File: src/rtl/rs232_pkg.sv
// rs232_pkg: line level type, default line voltages and the receive classifier.
package rs232_pkg;
  typedef enum logic [1:0] {LVL_MARK, LVL_SPACE, LVL_UNDEF} rs232_level_e;
  localparam int V_DRIVE_DEF = 12;
  localparam int V_THR_DEF = 3;
  function automatic rs232_level_e classify(input int v, input int thr);
    return v < -thr ? LVL_MARK : (v > thr ? LVL_SPACE : LVL_UNDEF);
  endfunction
endpackage

File: src/rtl/rs232_rx_chan.sv
// rs232_rx_chan: one receive channel - input register, hysteresis classifier,
// glitch filter, break detector and undefined-level fault detector.
module rs232_rx_chan
  import rs232_pkg::*;
#(
  parameter int V_W       = 6,
  parameter int V_THR     = V_THR_DEF,
  parameter int FILT_LEN  = 4,
  parameter int BREAK_CYC = 64,
  parameter int FAULT_CYC = 16
) (
  input  logic           clk,
  input  logic           rst_n,
  input  logic [V_W-1:0] rx_v,
  output logic           uart_rx,
  output logic           break_det,
  output logic           line_fault
);
  localparam int FW = $clog2(FILT_LEN + 1);
  localparam int BW = $clog2(BREAK_CYC + 1);
  localparam int QW = $clog2(FAULT_CYC + 1);
  logic signed [V_W-1:0] v_q, v_d;
  logic [FW-1:0] filt_q, filt_d;
  logic [BW-1:0] brk_q, brk_d;
  logic [QW-1:0] flt_q, flt_d;
  logic rx_q, rx_d, break_q, break_d, fault_q, fault_d;
  rs232_level_e lvl;
  logic opp, flip;
  always_comb begin
    v_d = rx_v;
    lvl = classify(int'(v_q), V_THR);
    opp = (lvl == LVL_MARK && !rx_q) || (lvl == LVL_SPACE && rx_q);
    flip = opp && filt_q == FW'(FILT_LEN - 1);
    filt_d = (flip || (lvl != LVL_UNDEF && !opp)) ? '0 : (opp ? filt_q + 1'b1 : filt_q);
    rx_d = flip ? !rx_q : rx_q;
    brk_d = rx_q ? '0 : (brk_q == BW'(BREAK_CYC) ? brk_q : brk_q + 1'b1);
    break_d = !rx_q && brk_d == BW'(BREAK_CYC);
    flt_d = lvl != LVL_UNDEF ? '0 : (flt_q == QW'(FAULT_CYC) ? flt_q : flt_q + 1'b1);
    fault_d = flt_d == QW'(FAULT_CYC);
  end
  always_ff @(posedge clk or negedge rst_n) begin
    if (!rst_n) begin
      v_q <= '0;
      filt_q <= '0;
      brk_q <= '0;
      flt_q <= '0;
      rx_q <= 1'b1;
      break_q <= 1'b0;
      fault_q <= 1'b0;
    end else begin
      v_q <= v_d;
      filt_q <= filt_d;
      brk_q <= brk_d;
      flt_q <= flt_d;
      rx_q <= rx_d;
      break_q <= break_d;
      fault_q <= fault_d;
    end
  end
  assign uart_rx = rx_q;
  assign break_det = break_q;
  assign line_fault = fault_q;
endmodule

File: src/rtl/rs232_phy_mc.sv
// rs232_phy_mc: multi-channel clocked RS-232 PHY (registered drivers + filtered receivers).
// Define RS232_LOOPBACK_EN to add the per-channel lpbk port routing the driver into the receiver.
module rs232_phy_mc
  import rs232_pkg::*;
#(
  parameter int NUM_CH    = 2,
  parameter int V_W       = 6,
  parameter int V_DRIVE   = rs232_pkg::V_DRIVE_DEF,
  parameter int V_THR     = rs232_pkg::V_THR_DEF,
  parameter int FILT_LEN  = 4,
  parameter int BREAK_CYC = 64,
  parameter int FAULT_CYC = 16
) (
  input  logic                  clk,
  input  logic                  rst_n,
  input  logic [NUM_CH-1:0]     uart_tx,
  input  logic [NUM_CH-1:0]     tx_en,
`ifdef RS232_LOOPBACK_EN
  input  logic [NUM_CH-1:0]     lpbk,
`endif
  output logic [NUM_CH*V_W-1:0] rs232_tx,
  input  logic [NUM_CH*V_W-1:0] rs232_rx,
  output logic [NUM_CH-1:0]     uart_rx,
  output logic [NUM_CH-1:0]     break_det,
  output logic [NUM_CH-1:0]     line_fault
);
  logic [NUM_CH*V_W-1:0] drv_q, drv_d, rx_in;
  always_comb begin
    drv_d = '0;
    for (int i = 0; i < NUM_CH; i++)
      drv_d[i*V_W +: V_W] = tx_en[i] ? (uart_tx[i] ? V_W'(-V_DRIVE) : V_W'(V_DRIVE)) : '0;
  end
  always_ff @(posedge clk or negedge rst_n) begin
    if (!rst_n) drv_q <= '0;
    else drv_q <= drv_d;
  end
`ifdef RS232_LOOPBACK_EN
  // drv_q keeps the unforced driver value so a looped channel still sees its own TX
  logic [NUM_CH*V_W-1:0] tx_q, tx_d;
  always_comb begin
    tx_d = '0;
    for (int i = 0; i < NUM_CH; i++)
      tx_d[i*V_W +: V_W] = lpbk[i] ? '0 : drv_d[i*V_W +: V_W];
  end
  always_ff @(posedge clk or negedge rst_n) begin
    if (!rst_n) tx_q <= '0;
    else tx_q <= tx_d;
  end
  assign rs232_tx = tx_q;
  always_comb begin
    rx_in = '0;
    for (int i = 0; i < NUM_CH; i++)
      rx_in[i*V_W +: V_W] = lpbk[i] ? drv_q[i*V_W +: V_W] : rs232_rx[i*V_W +: V_W];
  end
`else
  assign rs232_tx = drv_q;
  assign rx_in = rs232_rx;
`endif
  for (genvar g = 0; g < NUM_CH; g++) begin : g_ch
    rs232_rx_chan #(
      .V_W(V_W), .V_THR(V_THR), .FILT_LEN(FILT_LEN),
      .BREAK_CYC(BREAK_CYC), .FAULT_CYC(FAULT_CYC)
    ) u_rx (
      .clk(clk),
      .rst_n(rst_n),
      .rx_v(rx_in[g*V_W +: V_W]),
      .uart_rx(uart_rx[g]),
      .break_det(break_det[g]),
      .line_fault(line_fault[g])
    );
  end
endmodule

File: config.mk
export PLATFORM = ihp-sg13g2
export DESIGN_NAME = rs232_phy_mc
export DESIGN_NICKNAME = d
export VERILOG_FILES = /design/src/rtl/rs232_pkg.sv /design/src/rtl/rs232_rx_chan.sv /design/src/rtl/rs232_phy_mc.sv
export SDC_FILE = /design/constraint.sdc
export NUM_CORES = 1
export LEC_CHECK = 0
export BUFFER_PORTS_ARGS = -buffer_cell sg13g2_buf_2
export CORE_AREA = 18 18 114 117
export CTS_CLUSTER_SIZE = 5
export DETAILED_ROUTE_END_ITERATION = 8
export DIE_AREA = 0 0 132 135
export PLACE_DENSITY = 0.66
export RECOVER_POWER = 50
export SYNTH_ARGS = -nofsm -noshare
export SYNTH_HDL_FRONTEND = slang
export SYNTH_SLANG_ARGS = --single-unit
File: constraint.sdc
create_clock -name clk -period 1.25 [get_ports clk]
set_input_delay 0.0625 -clock clk [delete_from_list [all_inputs] [get_ports clk]]
set_output_delay 0.0625 -clock clk [all_outputs]
set_load 0.03 [all_outputs]
; ---- Word level (Yosys, flattened, before mapping)
; Cells that the tools add are included.
[totals]
register_bits = 60
inputBits = 18
out_inout_bits = 18
elab_cells = 81
[op_classes]
addsub = 6
magnitude_cmp = 4
n_eq_ne = 14
muxes = 20
reduce_logical = 22
[op_table]
columns = op, count
row1 = $eq A7 B7 Y1 const B, 4
row2 = $mux W7, 4
row3 = $mux W6, 4
row4 = $eq A5 B5 Y1 const B, 4
row5 = $mux W5, 4
row6 = $add A7 B1 Y7 const B, 2
row7 = $gt A6 B3 Y1 const B, 2
row8 = $lt A6 B3 Y1 const B, 2
row9 = $mux W3, 4
row10 = $add A5 B1 Y5 const B, 2
row11 = $logic_and A1 B1 Y1, 10
row12 = $mux W2, 4
row13 = $add A3 B1 Y3 const B, 2
row14 = $eq A3 B2 Y1 const B, 2
row15 = $eq A2 B1 Y1 const B, 2
row16 = $logic_not A1 Y1, 4
row17 = $logic_not A2 Y1, 2
row18 = $logic_or A1 B1 Y1, 4
row19 = $ne A2 B2 Y1 const B, 2
row20 = $reduce_bool A2 Y1, 2

; ---- Logic depth before layout (Yosys ltp)
; Gate-level depths: netlist of run 1.
[depth]
depth_word = 10
depth_mapped = 5

; ---- Cells and area by module
; Synthesis of run 1 repeated with hierarchy kept, for this count alone.
[unflattened]
hier_cells = 205
hier_area_um2 = 4103.9
[modules_own_cells]
columns = module, instances, cells_per_inst, area_each_um2
row1 = rs232_rx_chan, 2, 94, 1857.8
row2 = rs232_phy_mc, 1, 17, 388.3

; ---- Worst setup path before layout of run 1
; OpenSTA, ideal clock, no wires.
[synth_timing]
kind = register to register
start = register g_ch[0].u_rx.rx_q
end = register g_ch[0].u_rx.rx_q
t_arrival_ns = 0.784
required_ns = 1.127
setup_slack_ns = 0.343
stages_incl_launch_ff = 5
period_less_slack_ns = 0.907
path_cell_list = dfrbpq_1 and4_1 a221oi_1 nand4_1 xnor2_1
[synth_via]
elab_chain_cells = 4
elab_cells_between_ends = 5
[synth_rtl]
columns = element, line_no
row1 = from (decl), rs232_rx_chan.sv:26  ; logic rx_q, rx_d, break_q, break_d, fault_q, fault_d;
row2 = from (signal assigned), rs232_rx_chan.sv:55  ; rx_q <= rx_d;
row3 = $logic_not A1 Y1, "rs232_rx_chan.sv:32, rs232_rx_chan.sv:35"
row4 = $logic_and A1 B1 Y1, rs232_rx_chan.sv:32  ; opp = (lvl == LVL_MARK && !rx_q) || (lvl == LVL_SPACE && rx_q);
row5 = $logic_or A1 B1 Y1, rs232_rx_chan.sv:32
row6 = $logic_and A1 B1 Y1, rs232_rx_chan.sv:33  ; flip = opp && filt_q == FW'(FILT_LEN - 1);
; Several ways; a longest one is shown, not always the timed one.
; A chain may end at the register's enable or synchronous reset.

; ---- Worst setup path after layout of run 1
; Ends and elaborated chain as after synthesis.

==> impl_metrics.yaml, run 1 <==
sta:
  setup-tns-final_ns: 0
  layout_worst_path_cycle_share_pct: 78.4
  final_period_minus_worst_setup_slack_ns: 0.980
  fmax_ghz: 1.02
  timing.clock.skew_ns: 0.00308
  max_fanout_violation_count: 0
  worst_slack_ns: 0.270
  fin_worst_hold_slack_ns: 0.0988
  setup_repair_after_global_routing_missed_its_margin: "no"
  final_max_slew_viol_count: 0
  finalHoldViolations: 0
  tightest_slew_ns: 0.246
  relSlewSlack_pct: 90.2
  finalSetupViolCount: 0
power:
  vdd_drop_max_v: 0.00559
  pwr_per_cell_area_nw_per_um2: 793
  power_leakage_uw: 0.299
  share_comb_of_total_power_pct: 12.4
  power_report.internal_total_uw: 3030
  totalPowerFinal_uw: 3720
  sw_frac_of_total_pct: 18.7
  switching_power_uw: 695
  sequentialPowerShare_pct: 71.2
  clock_power_share_pct: 16.4
critical_path:
  worstRegToRegCells: 4
  end_kind: "flip-flop"
  reg2reg_slack_ns: 0.27
  worstPathRequired_ns: 1.37
  worstSetupPathType: "reg -> reg"
  crit_arrival_ns: 1.10
  regToRegStartpoint: "g_ch[0].u_rx.uart_rx"
  r2r-end: "g_ch[0].u_rx.uart_rx"
  timing.critical_path.from_type: "flip-flop"
  critical_path_peak_fanout: 5
floorplanning:
  row_count: 25
  floorplan.io_pins: 36
  n_tap_cell: 0
  design.core.area_um2: 9030
  die_area_um2: 17800
  floorplan.die.width_um: 132
  floorplan.initialDensity_pct: 44.1
  die-height_um: 135
placed_design:
  dp_hpwl_mm: 3.81
  dpl-instance-area_um2: 4300
  globalplace.congestion: 0.533
  pre_cts_ws_ns: 0.263
  place.port_buffers: 31
finish:
  design.final.nets: 277
  drive_gt1_share_pct: 14.3
  mostFrequentLayoutCell: "sg13g2_dfrbpq_1"
  syn_to_final_growth_pct: 18.0
  fin_area_um2: 4690
  insertedDiodeCount: 0
  final_cell_mix: "sg13g2_dfrbpq_1 (54), sg13g2_buf_2 (28), sg13g2_nor2_1 (18), sg13g2_buf_1 (18), sg13g2_dlygate4sd3_1 (16)"
route:
  metal3RoutedLength_mm: 2.33
  ant_nets: 0
  drc: 0
  dr.pass1.iters: 4
  avg_vias_per_cell: 5.49
  route.top_layer_used: "Metal4"
  metal2_length_mm: 2.89
  avgRoutedWirePerCell_um: 20.2
  wl_metal4_um: 14
  drt-total-wl_mm: 5.24
  detail_route.iter0.violations: 70
  routed-via-count: 1421
outcome:
  outcome: "finished clean"
clocking:
  post_cts.repair.setup_buffers: 0
  cts_root_buffer: "sg13g2_buf_4"
  cts_inserted_buffers: 9
  cts_hold_repair.buffers: 16
  tritoncts: "built"
  clkTransAtPathRegs_ns: 0.05
  clockBufferDepth: 2
  numClockSinks: 54
  worstSkewPairLatency_ns: 0.23
  cts_repair_resize_count: 0
  cts.htree.levels: 3
grt:
  via_count_of_the_first_global_routing_pass: 1513
  antenna_violations_before_repair: 0
  globalRouteTotalUtil_pct: 4.46
  grt_remaining_overflow: 0
  grt_start_max_net_pins: 9
  grt_pass1_wl_mm: 8.64
logic_synthesis:
  syn_area_um2: 3980
  synth_largest_area_cell: "sg13g2_dfrbpq_1"
  synthesis.area_per_instance_um2: 20.3
  ys_seq_area_share_pct: 66.5
  synth.area.top_cells: "sg13g2_dfrbpq_1 (66%), sg13g2_xor2_1 (4.0%), sg13g2_nor2_1 (3.3%)"
  postSynth.topFlopCell: "sg13g2_dfrbpq_1"
  yosys_register_bits: 54
  synth.yosys.warnings: 1
  syn-instance-count: 196
  yosys.area.top_type_share_pct: 66.5
  synth_cell_type_count: 22
hold_path:
  hp_class: "in -> async"
run:
  maxCapViolations: 0
## synth_stat cells (5+ instances only)
cell              n
sg13g2_and4_1     5
sg13g2_nor2_1    18
sg13g2_nand2_1   13
sg13g2_nand2b_1   6
sg13g2_nor4_1     6
sg13g2_xor2_1    11
sg13g2_xnor2_1    8
sg13g2_nand3_1    6
sg13g2_and2_1     6
sg13g2_nor2b_1    5
sg13g2_inv_1     11
sg13g2_buf_1     13
sg13g2_a21oi_1   12
sg13g2_dfrbpq_1  54
sg13g2_nand4_1    5
sg13g2_o21ai_1    5
## critical path, stage by stage, from the launching register on
cell,delay (ns)
sg13g2_dfrbpq_1,0.22
sg13g2_and4_1,0.10
sg13g2_a221oi_1,0.25
sg13g2_nand4_1,0.18
sg13g2_xnor2_1,0.11
## layout make-up
type,instances,area [µm²]
clock inverter,2,10.9
clock buffer,9,131
sequential,54,2650
fill,483,4330
tie,4,29.0
multi-input combinational,117,1170
inverter,11,59.9
timing repair buffer,62,646
## power by group through the flow
stage	clock, µW	sequential, µW	combinational [µW]
after floorplan	0	2670	303
after global placement	0	2680	429
after detailed placement	0	2690	437
after CTS	638	2650	469
after global routing	692	2670	527
final	611	2650	462
## sequential cells by signal (all words and copies together) (netlist names)
name / count
g_ch.u_rx.filt_q: 6
g_ch.u_rx.uart_rx: 2
g_ch.u_rx.break_det: 2
g_ch.u_rx.v_q: 12
rs232_tx: 6
g_ch.u_rx.flt_q: 10
g_ch.u_rx.line_fault: 2
g_ch.u_rx.brk_q: 14
## cells by family (layout without fill, tap and decap cells)
| logic type | Yosys count | count (layout) | share of synthesized area, % |
|---|---|---|---|
| buffers and inverters | 24 | 84 | 3.88 |
| AO/OA/AOI/OAI | 19 | 19 | 4.51 |
| AND/OR/NAND/NOR | 78 | 78 | 17.6 |
| XOR/XNOR | 19 | 19 | 6.93 |
| flip-flops | 54 | 54 | 66.5 |
| other | 1 | 4 | 0.182 |
| multiplexers | 1 | 1 | 0.456 |
## worst max path at each step
stage / slack, ns / startpoint / depth (start not counted) / endpoint
CTS: 0.25 / g_ch[0].u_rx.uart_rx / 4 / g_ch[0].u_rx.uart_rx
global route: 0.20 / g_ch[0].u_rx.uart_rx / 4 / g_ch[0].u_rx.uart_rx
floorplan: 0.34 / g_ch[0].u_rx.uart_rx / 4 / g_ch[0].u_rx.uart_rx
finish: 0.27 / g_ch[0].u_rx.uart_rx / 4 / g_ch[0].u_rx.uart_rx
detailed placement: 0.26 / g_ch[0].u_rx.uart_rx / 4 / g_ch[0].u_rx.uart_rx
global placement: 0.28 / g_ch[0].u_rx.uart_rx / 4 / g_ch[0].u_rx.uart_rx
## per-layer routing
layer,track usage (%),vias to the layer above
Metal2,11.0,602
Metal1,-,813
Metal5,0,-
Metal4,0,0
Metal3,7.34,6
## through the flow
step / std cells / utilization [%]
final: 259 / 52.0
after CTS: 259 / 52.1
after floorplan: 199 / -
after global routing: 259 / 52.0
after detailed placement: 232 / 47.6
after global placement: 232 / 47.6
(Power assumes the default switching activity.)
==> run 2, diff against run 1 <==
--- a/config.mk
+++ b/config.mk
@@ -10,7 +10,7 @@
 export CTS_CLUSTER_SIZE = 5
 export DETAILED_ROUTE_END_ITERATION = 8
 export DIE_AREA = 0 0 132 135
-export PLACE_DENSITY = 0.66
+export PLACE_DENSITY = 0.69
 export RECOVER_POWER = 50
 export SYNTH_ARGS = -nofsm -noshare
 export SYNTH_HDL_FRONTEND = slang
==> constraint.sdc (replaced) <==
create_clock -name clk -period 0.8 [get_ports clk]
set_input_delay 0.04 -clock clk [delete_from_list [all_inputs] [get_ports clk]]
set_output_delay 0.04 -clock clk [all_outputs]
set_load 0.03 [all_outputs]
==> run 2 against run 1 <==
Critical endpoint is now g_ch[0].u_rx.filt_q[1]. Critical path depth is 1 higher. Total power increased by 65%. Worst setup slack worse by 0.35 ns. The flow now finishes with violations (setup timing). Hold slack better by 0.0072 ns. Critical path type unchanged. Fmax is 11% higher. Register-to-register slack got worse by 0.35 ns. Cell area is 10% higher. Die area stayed put. Clock power grew 69%.
==> impl_metrics.yaml, run 2 (synthesis results as in run 1) <==
hold_path:
  hp_class: "in -> async"
sta:
  relSlewSlack_pct: 91.9
  tightest_slew_ns: 0.204
  max_fanout_violation_count: 0
  layout_worst_path_cycle_share_pct: 111
  finalHoldViolations: 0
  final_max_slew_viol_count: 0
  worst_slack_ns: -0.0843
  setup_repair_after_global_routing_missed_its_margin: "yes"
  final_period_minus_worst_setup_slack_ns: 0.884
  fmax_ghz: 1.13
  setup-tns-final_ns: -0.440
  fin_worst_hold_slack_ns: 0.106
  finalSetupViolCount: 13
  timing.clock.skew_ns: 0.00279
route:
  avg_vias_per_cell: 5.03
  avgRoutedWirePerCell_um: 20.1
  drt-total-wl_mm: 5.94
  ant_nets: 0
  dr.pass1.iters: 4
  detail_route.iter0.violations: 74
  drc: 0
  routed-via-count: 1489
critical_path:
  worstRegToRegCells: 5
  critical_path_peak_fanout: 3
  timing.critical_path.slowest_stage_cell: "sg13g2_a221oi_1"
  r2r-end: "g_ch[0].u_rx.filt_q[1]"
  timing.critical_path.cells: "or2_1 > a221oi_1 > buf_2 > nand2_2 > a22oi_1"
  timing.critical_path.from_type: "flip-flop"
  reg2reg_slack_ns: -0.08
  crit_arrival_ns: 0.99
  cpPeakStageDelay_ns: 0.22
  worstSetupPathType: "reg -> reg"
  worstPathRequired_ns: 0.91
  regToRegStartpoint: "g_ch[0].u_rx.v_q[0]"
  end_kind: "flip-flop"
placed_design:
  dp_hpwl_mm: 4.20
  post-place-cells: 253
  place.port_buffers: 31
  globalplace.congestion: 0.527
floorplanning:
  floorplan.io_pins: 36
  design.core.area_um2: 9030
  die_area_um2: 17800
  n_tap_cell: 0
  die-height_um: 135
  row_count: 25
  floorplan.die.width_um: 132
  floorplan.initialDensity_pct: 44.1
power:
  vdd_drop_max_v: 0.00689
  pwr_per_cell_area_nw_per_um2: 1180
  power_leakage_uw: 0.273
finish:
  stdcell_count: 296
  filler_cell_count: 472
  regArea_um2: 2660
  largest_register_by_flop_count: "g_ch.u_rx.brk_q"
  drive_gt1_share_pct: 28.7
  final_cell_mix: "sg13g2_dfrbpq_1 (44), sg13g2_buf_1 (40), sg13g2_buf_2 (40)"
  mostFrequentLayoutCell: "sg13g2_dfrbpq_1"
  largest_register_ff_count: 14
  design.final.nets: 309
  largest_registers: "g_ch.u_rx.brk_q: 14 flops, g_ch.u_rx.v_q: 12 flops, g_ch.u_rx.flt_q: 10 flops"
  syn_to_final_growth_pct: 30.2
  multi_input_comb_area_um2: 1300
  insertedDiodeCount: 0
grt:
  grt_start_max_net_pins: 9
  antenna_violations_before_repair: 0
  grt_remaining_overflow: 0
  globalRouteTotalUtil_pct: 4.90
  grt_pass1_wl_mm: 9.79
  via_count_of_the_first_global_routing_pass: 1691
clocking:
  cts_root_buffer: "sg13g2_buf_4"
  clkTransAtPathRegs_ns: 0.05
  numClockSinks: 54
  cts_inserted_buffers: 9
  cts.htree.levels: 3
  tritoncts: "built"
  worstSkewPairLatency_ns: 0.23
  clockBufferDepth: 2
run:
  maxCapViolations: 0
outcome:
  violated_checks: "setup timing"
  outcome: "finished with violations"
==> run 2: per-layer routing <==
metal   GRT usage [%]  vias to the layer above  wire (µm)
Metal1              -                      882          -
Metal5              0                        -          0
Metal3           7.58                        6       2340
Metal4              0                        0         29
Metal2           12.8                      601       3580
==> run 2: power breakdown <==
part	internal, µW	switching [µW]	total, µW
Sequential	4000	120	4120
Combinational	463	517	980
Clock	492	541	1030
==> run 2: worst max path at each step <==
stage	start	to	slack, ns	depth (start not counted)
global placement	g_ch[0].u_rx.v_q[1]	g_ch[0].u_rx.uart_rx	-0.06	4
floorplan	g_ch[0].u_rx.v_q[1]	g_ch[0].u_rx.uart_rx	-0.06	4
CTS	g_ch[0].u_rx.uart_rx	g_ch[0].u_rx.uart_rx	-0.09	4
finish	g_ch[0].u_rx.v_q[0]	g_ch[0].u_rx.filt_q[1]	-0.08	5
global route	g_ch[0].u_rx.v_q[0]	g_ch[0].u_rx.filt_q[1]	-0.17	5
detailed placement	g_ch[0].u_rx.v_q[1]	g_ch[0].u_rx.uart_rx	-0.08	4
==> run 2: metrics by stage <==
step / cell area [µm²] / setup WS, ns / utilization, % / power [µW]
after floorplan: 4000 / -0.0649 / - / 4640
after CTS: 5040 / -0.0876 / 55.9 / 6070
final: 5180 / -0.0843 / 57.4 / 6130
after global placement: 4480 / -0.0605 / 49.6 / 4930
after detailed placement: 4480 / -0.0762 / 49.6 / 4960
after global routing: 5180 / -0.169 / 57.4 / 6400
==> run 2: worst max-delay path, delay by kind of cell (launching register included) <==
family,cells,cell delay (ns)
flip-flops,1,0.17
buffers and inverters,1,0.14
AO/OA/AOI/OAI,2,0.30
AND/OR/NAND/NOR,2,0.16
==> run 2: layout make-up <==
class	instances	area share, %
Clock buffer	14	3.22
Inverter	11	1.30
Sequential cell	54	51.4
Timing Repair Buffer	94	18.1
Tie cell	4	0.560
Clock inverter	2	0.210
Multi-Input combinational cell	117	25.2
==> run 2: what timing repair did <==
item	4_1_cts	5_1_grt
pin swaps	10	18
endpoints found under the hold margin	18	0
hold buffers	16	0
endpoints found under the setup margin	19	29
setup buffers	9	2
gates resized for setup	12	36
==> run 3, diff against run 2 <==
--- a/config.mk
+++ b/config.mk
@@ -6,11 +6,11 @@
 export NUM_CORES = 1
 export LEC_CHECK = 0
 export BUFFER_PORTS_ARGS = -buffer_cell sg13g2_buf_2
-export CORE_AREA = 18 18 114 117
+export CORE_AREA = 18 18 135 92
 export CTS_CLUSTER_SIZE = 5
 export DETAILED_ROUTE_END_ITERATION = 8
-export DIE_AREA = 0 0 132 135
-export PLACE_DENSITY = 0.69
+export DIE_AREA = 0 0 153 110
+export PLACE_DENSITY = 0.75
 export RECOVER_POWER = 50
 export SYNTH_ARGS = -nofsm -noshare
 export SYNTH_HDL_FRONTEND = slang
==> run 3 against run 2 <==
The run still ends with setup timing unresolved. Register-to-register slack got worse by 0.03 ns. Flip-flop and latch count did not move. Sequential share of layout area grew 0.23 points. Via count grew 8.2%. Fmax fell by 3.2%. Routed wire length grew 8.2%. Clock power down 6%. Total power down 0.51%. Sequential power hardly changed. Non-clock buffer count shrank 6. Hold slack lost 0.014 ns. Combinational power is 1% higher. Critical endpoint is now g_ch[0].u_rx.uart_rx. Highest routed layer unchanged.
==> impl_metrics.yaml, run 3 (synthesis results as in run 1) <==
outcome:
  outcome: "finished with violations"
  violated_checks: "setup timing"
route:
  drt-total-wl_mm: 6.43
  metal2_length_mm: 3.57
  dr.pass1.iters: 4
  wl_metal4_um: 49
  routed-via-count: 1611
  avgRoutedWirePerCell_um: 22.6
  avg_vias_per_cell: 5.65
  detail_route.iter0.violations: 73
  ant_nets: 0
  drc: 0
  metal3RoutedLength_mm: 2.81
grt:
  via_count_of_the_first_global_routing_pass: 1735
  globalRouteTotalUtil_pct: 5.44
  grt_remaining_overflow: 0
  grt_start_max_net_pins: 9
  grt_pass1_wl_mm: 10.3
  antenna_violations_before_repair: 0
floorplanning:
  row_count: 19
  floorplan.io_pins: 36
  floorplan.initialDensity_pct: 47.5
  die-height_um: 110
  n_tap_cell: 0
  design.core.area_um2: 8380
  die_area_um2: 16800
  floorplan.die.width_um: 153
sta:
  finalSetupViolCount: 15
  tightest_slew_ns: 0.224
  finalHoldViolations: 0
  max_fanout_violation_count: 0
  fin_worst_hold_slack_ns: 0.0916
  fmax_ghz: 1.09
  final_period_minus_worst_setup_slack_ns: 0.914
  relSlewSlack_pct: 91.0
  worst_slack_ns: -0.114
  final_max_slew_viol_count: 0
  layout_worst_path_cycle_share_pct: 114
  timing.clock.skew_ns: 0.00661
  setup_repair_after_global_routing_missed_its_margin: "yes"
clocking:
  clkTransAtPathRegs_ns: 0.05
  cts.htree.levels: 3
  cts_inserted_buffers: 9
  clockBufferDepth: 2
  worstSkewPairLatency_ns: 0.24
  cts_root_buffer: "sg13g2_buf_4"
  numClockSinks: 54
  tritoncts: "built"
finish:
  largest_register_ff_count: 14
  largest_registers: "g_ch.u_rx.brk_q: 14 flops, g_ch.u_rx.v_q: 12 flops, g_ch.u_rx.flt_q: 10 flops"
  design.final.nets: 303
  final_cell_mix: "sg13g2_dfrbpq_1 (41), sg13g2_buf_2 (38), sg13g2_buf_1 (28)"
  stdcell_count: 285
  syn_to_final_growth_pct: 29.9
  drive_gt1_share_pct: 32.6
  mostFrequentLayoutCell: "sg13g2_dfrbpq_1"
  insertedDiodeCount: 0
  largest_register_by_flop_count: "g_ch.u_rx.brk_q"
critical_path:
  end_kind: "flip-flop"
  timing.critical_path.slowest_stage_cell: "sg13g2_dfrbpq_1"
  timing.critical_path.cells: "or2_1 > a221oi_1 > buf_2 > nand4_1 > xnor2_1"
  critical_path_peak_fanout: 3
  crit_arrival_ns: 1.04
  worstSetupPathType: "reg -> reg"
  cpPeakStageDelay_ns: 0.17
  timing.critical_path.from_type: "flip-flop"
  worstPathRequired_ns: 0.92
placed_design:
  dp_hpwl_mm: 4.40
  place.port_buffers: 31
  globalplace.congestion: 0.525
  pre_cts_ws_ns: -0.136
  post-place-cells: 248
run:
  maxCapViolations: 0
power:
  power_leakage_uw: 0.233
  vdd_drop_max_v: 0.00863
  pwr_per_cell_area_nw_per_um2: 1180
hold_path:
  hp_class: "in -> async"
-- run 3: cell count changes in the layout (fill, tap and decap cells not counted), moves of 3 or more --
cell,delta
sg13g2_buf_1,-12
sg13g2_buf_8,+4
sg13g2_dfrbpq_1,-3
sg13g2_dfrbpq_2,+3
sg13g2_nor2_1,-3
sg13g2_nor2_2,+3
-- run 3: stage by stage --
step,area (µm²),setup TNS (ns),util (%),power (µW)
finish,5170,-0.875,61.7,6100
global route,5170,-2.01,61.7,6350
CTS,5000,-0.889,59.7,6050
detailed placement,4480,-0.768,53.5,4970
global placement,4480,-0.260,53.5,4940
floorplan,4000,-0.0690,-,4640
-- run 3: layout make-up --
class	count	area (µm²)
Tie cell	4	29.0
Clock buffer	9	131
Multi-Input combinational cell	117	1310
Fill cell	423	3210
Clock inverter	2	10.9
Inverter	11	67.1
Timing Repair Buffer	88	951
Sequential cell	54	2670
-- run 3: worst paths after layout --
kind	start	endpoint	slack, ns	cells past startpoint
min reg2reg	g_ch[1].u_rx.filt_q[2]	g_ch[1].u_rx.filt_q[2]	0.29	2
min in group clk	rs232_rx[11]	g_ch[1].u_rx.v_q[5]	0.27	2
min	rst_n	rs232_tx[9]	0.09	1
max reg2reg	g_ch[0].u_rx.v_q[0]	g_ch[0].u_rx.uart_rx	-0.11	5
max in group asynchronous	rst_n	g_ch[0].u_rx.v_q[5]	0.21	3
max	g_ch[0].u_rx.v_q[0]	g_ch[0].u_rx.uart_rx	-0.11	5
-- run 3: where the power goes --
group | internal (µW) | switching, µW
combinational | 458 | 536
sequential | 4000 | 134
clock | 422 | 550
-- run 3: repair_timing --
action,CTS,global route
setup endpoints to repair,26,31
setup buffers,7,4
gates resized for setup,17,39
endpoints found under the hold margin,18,0
pin swaps,9,21
hold buffers,16,0
-- run 3: layer usage --
metal | track usage [%] | up-vias | part of all wire (%)
Metal1 | - | 862 | -
Metal2 | 13.2 | 737 | 56
Metal3 | 9.05 | 12 | 44
Metal4 | 0 | 0 | 0.76
Metal5 | 0 | - | 0
-- run 3: worst max-delay path, delay by kind of cell, from the launching register on --
family	cells	cell delay, ns
compound gates	1	0.15
simple gates	2	0.24
flops	1	0.17
xor+xnor	1	0.12
buf+inv	1	0.12
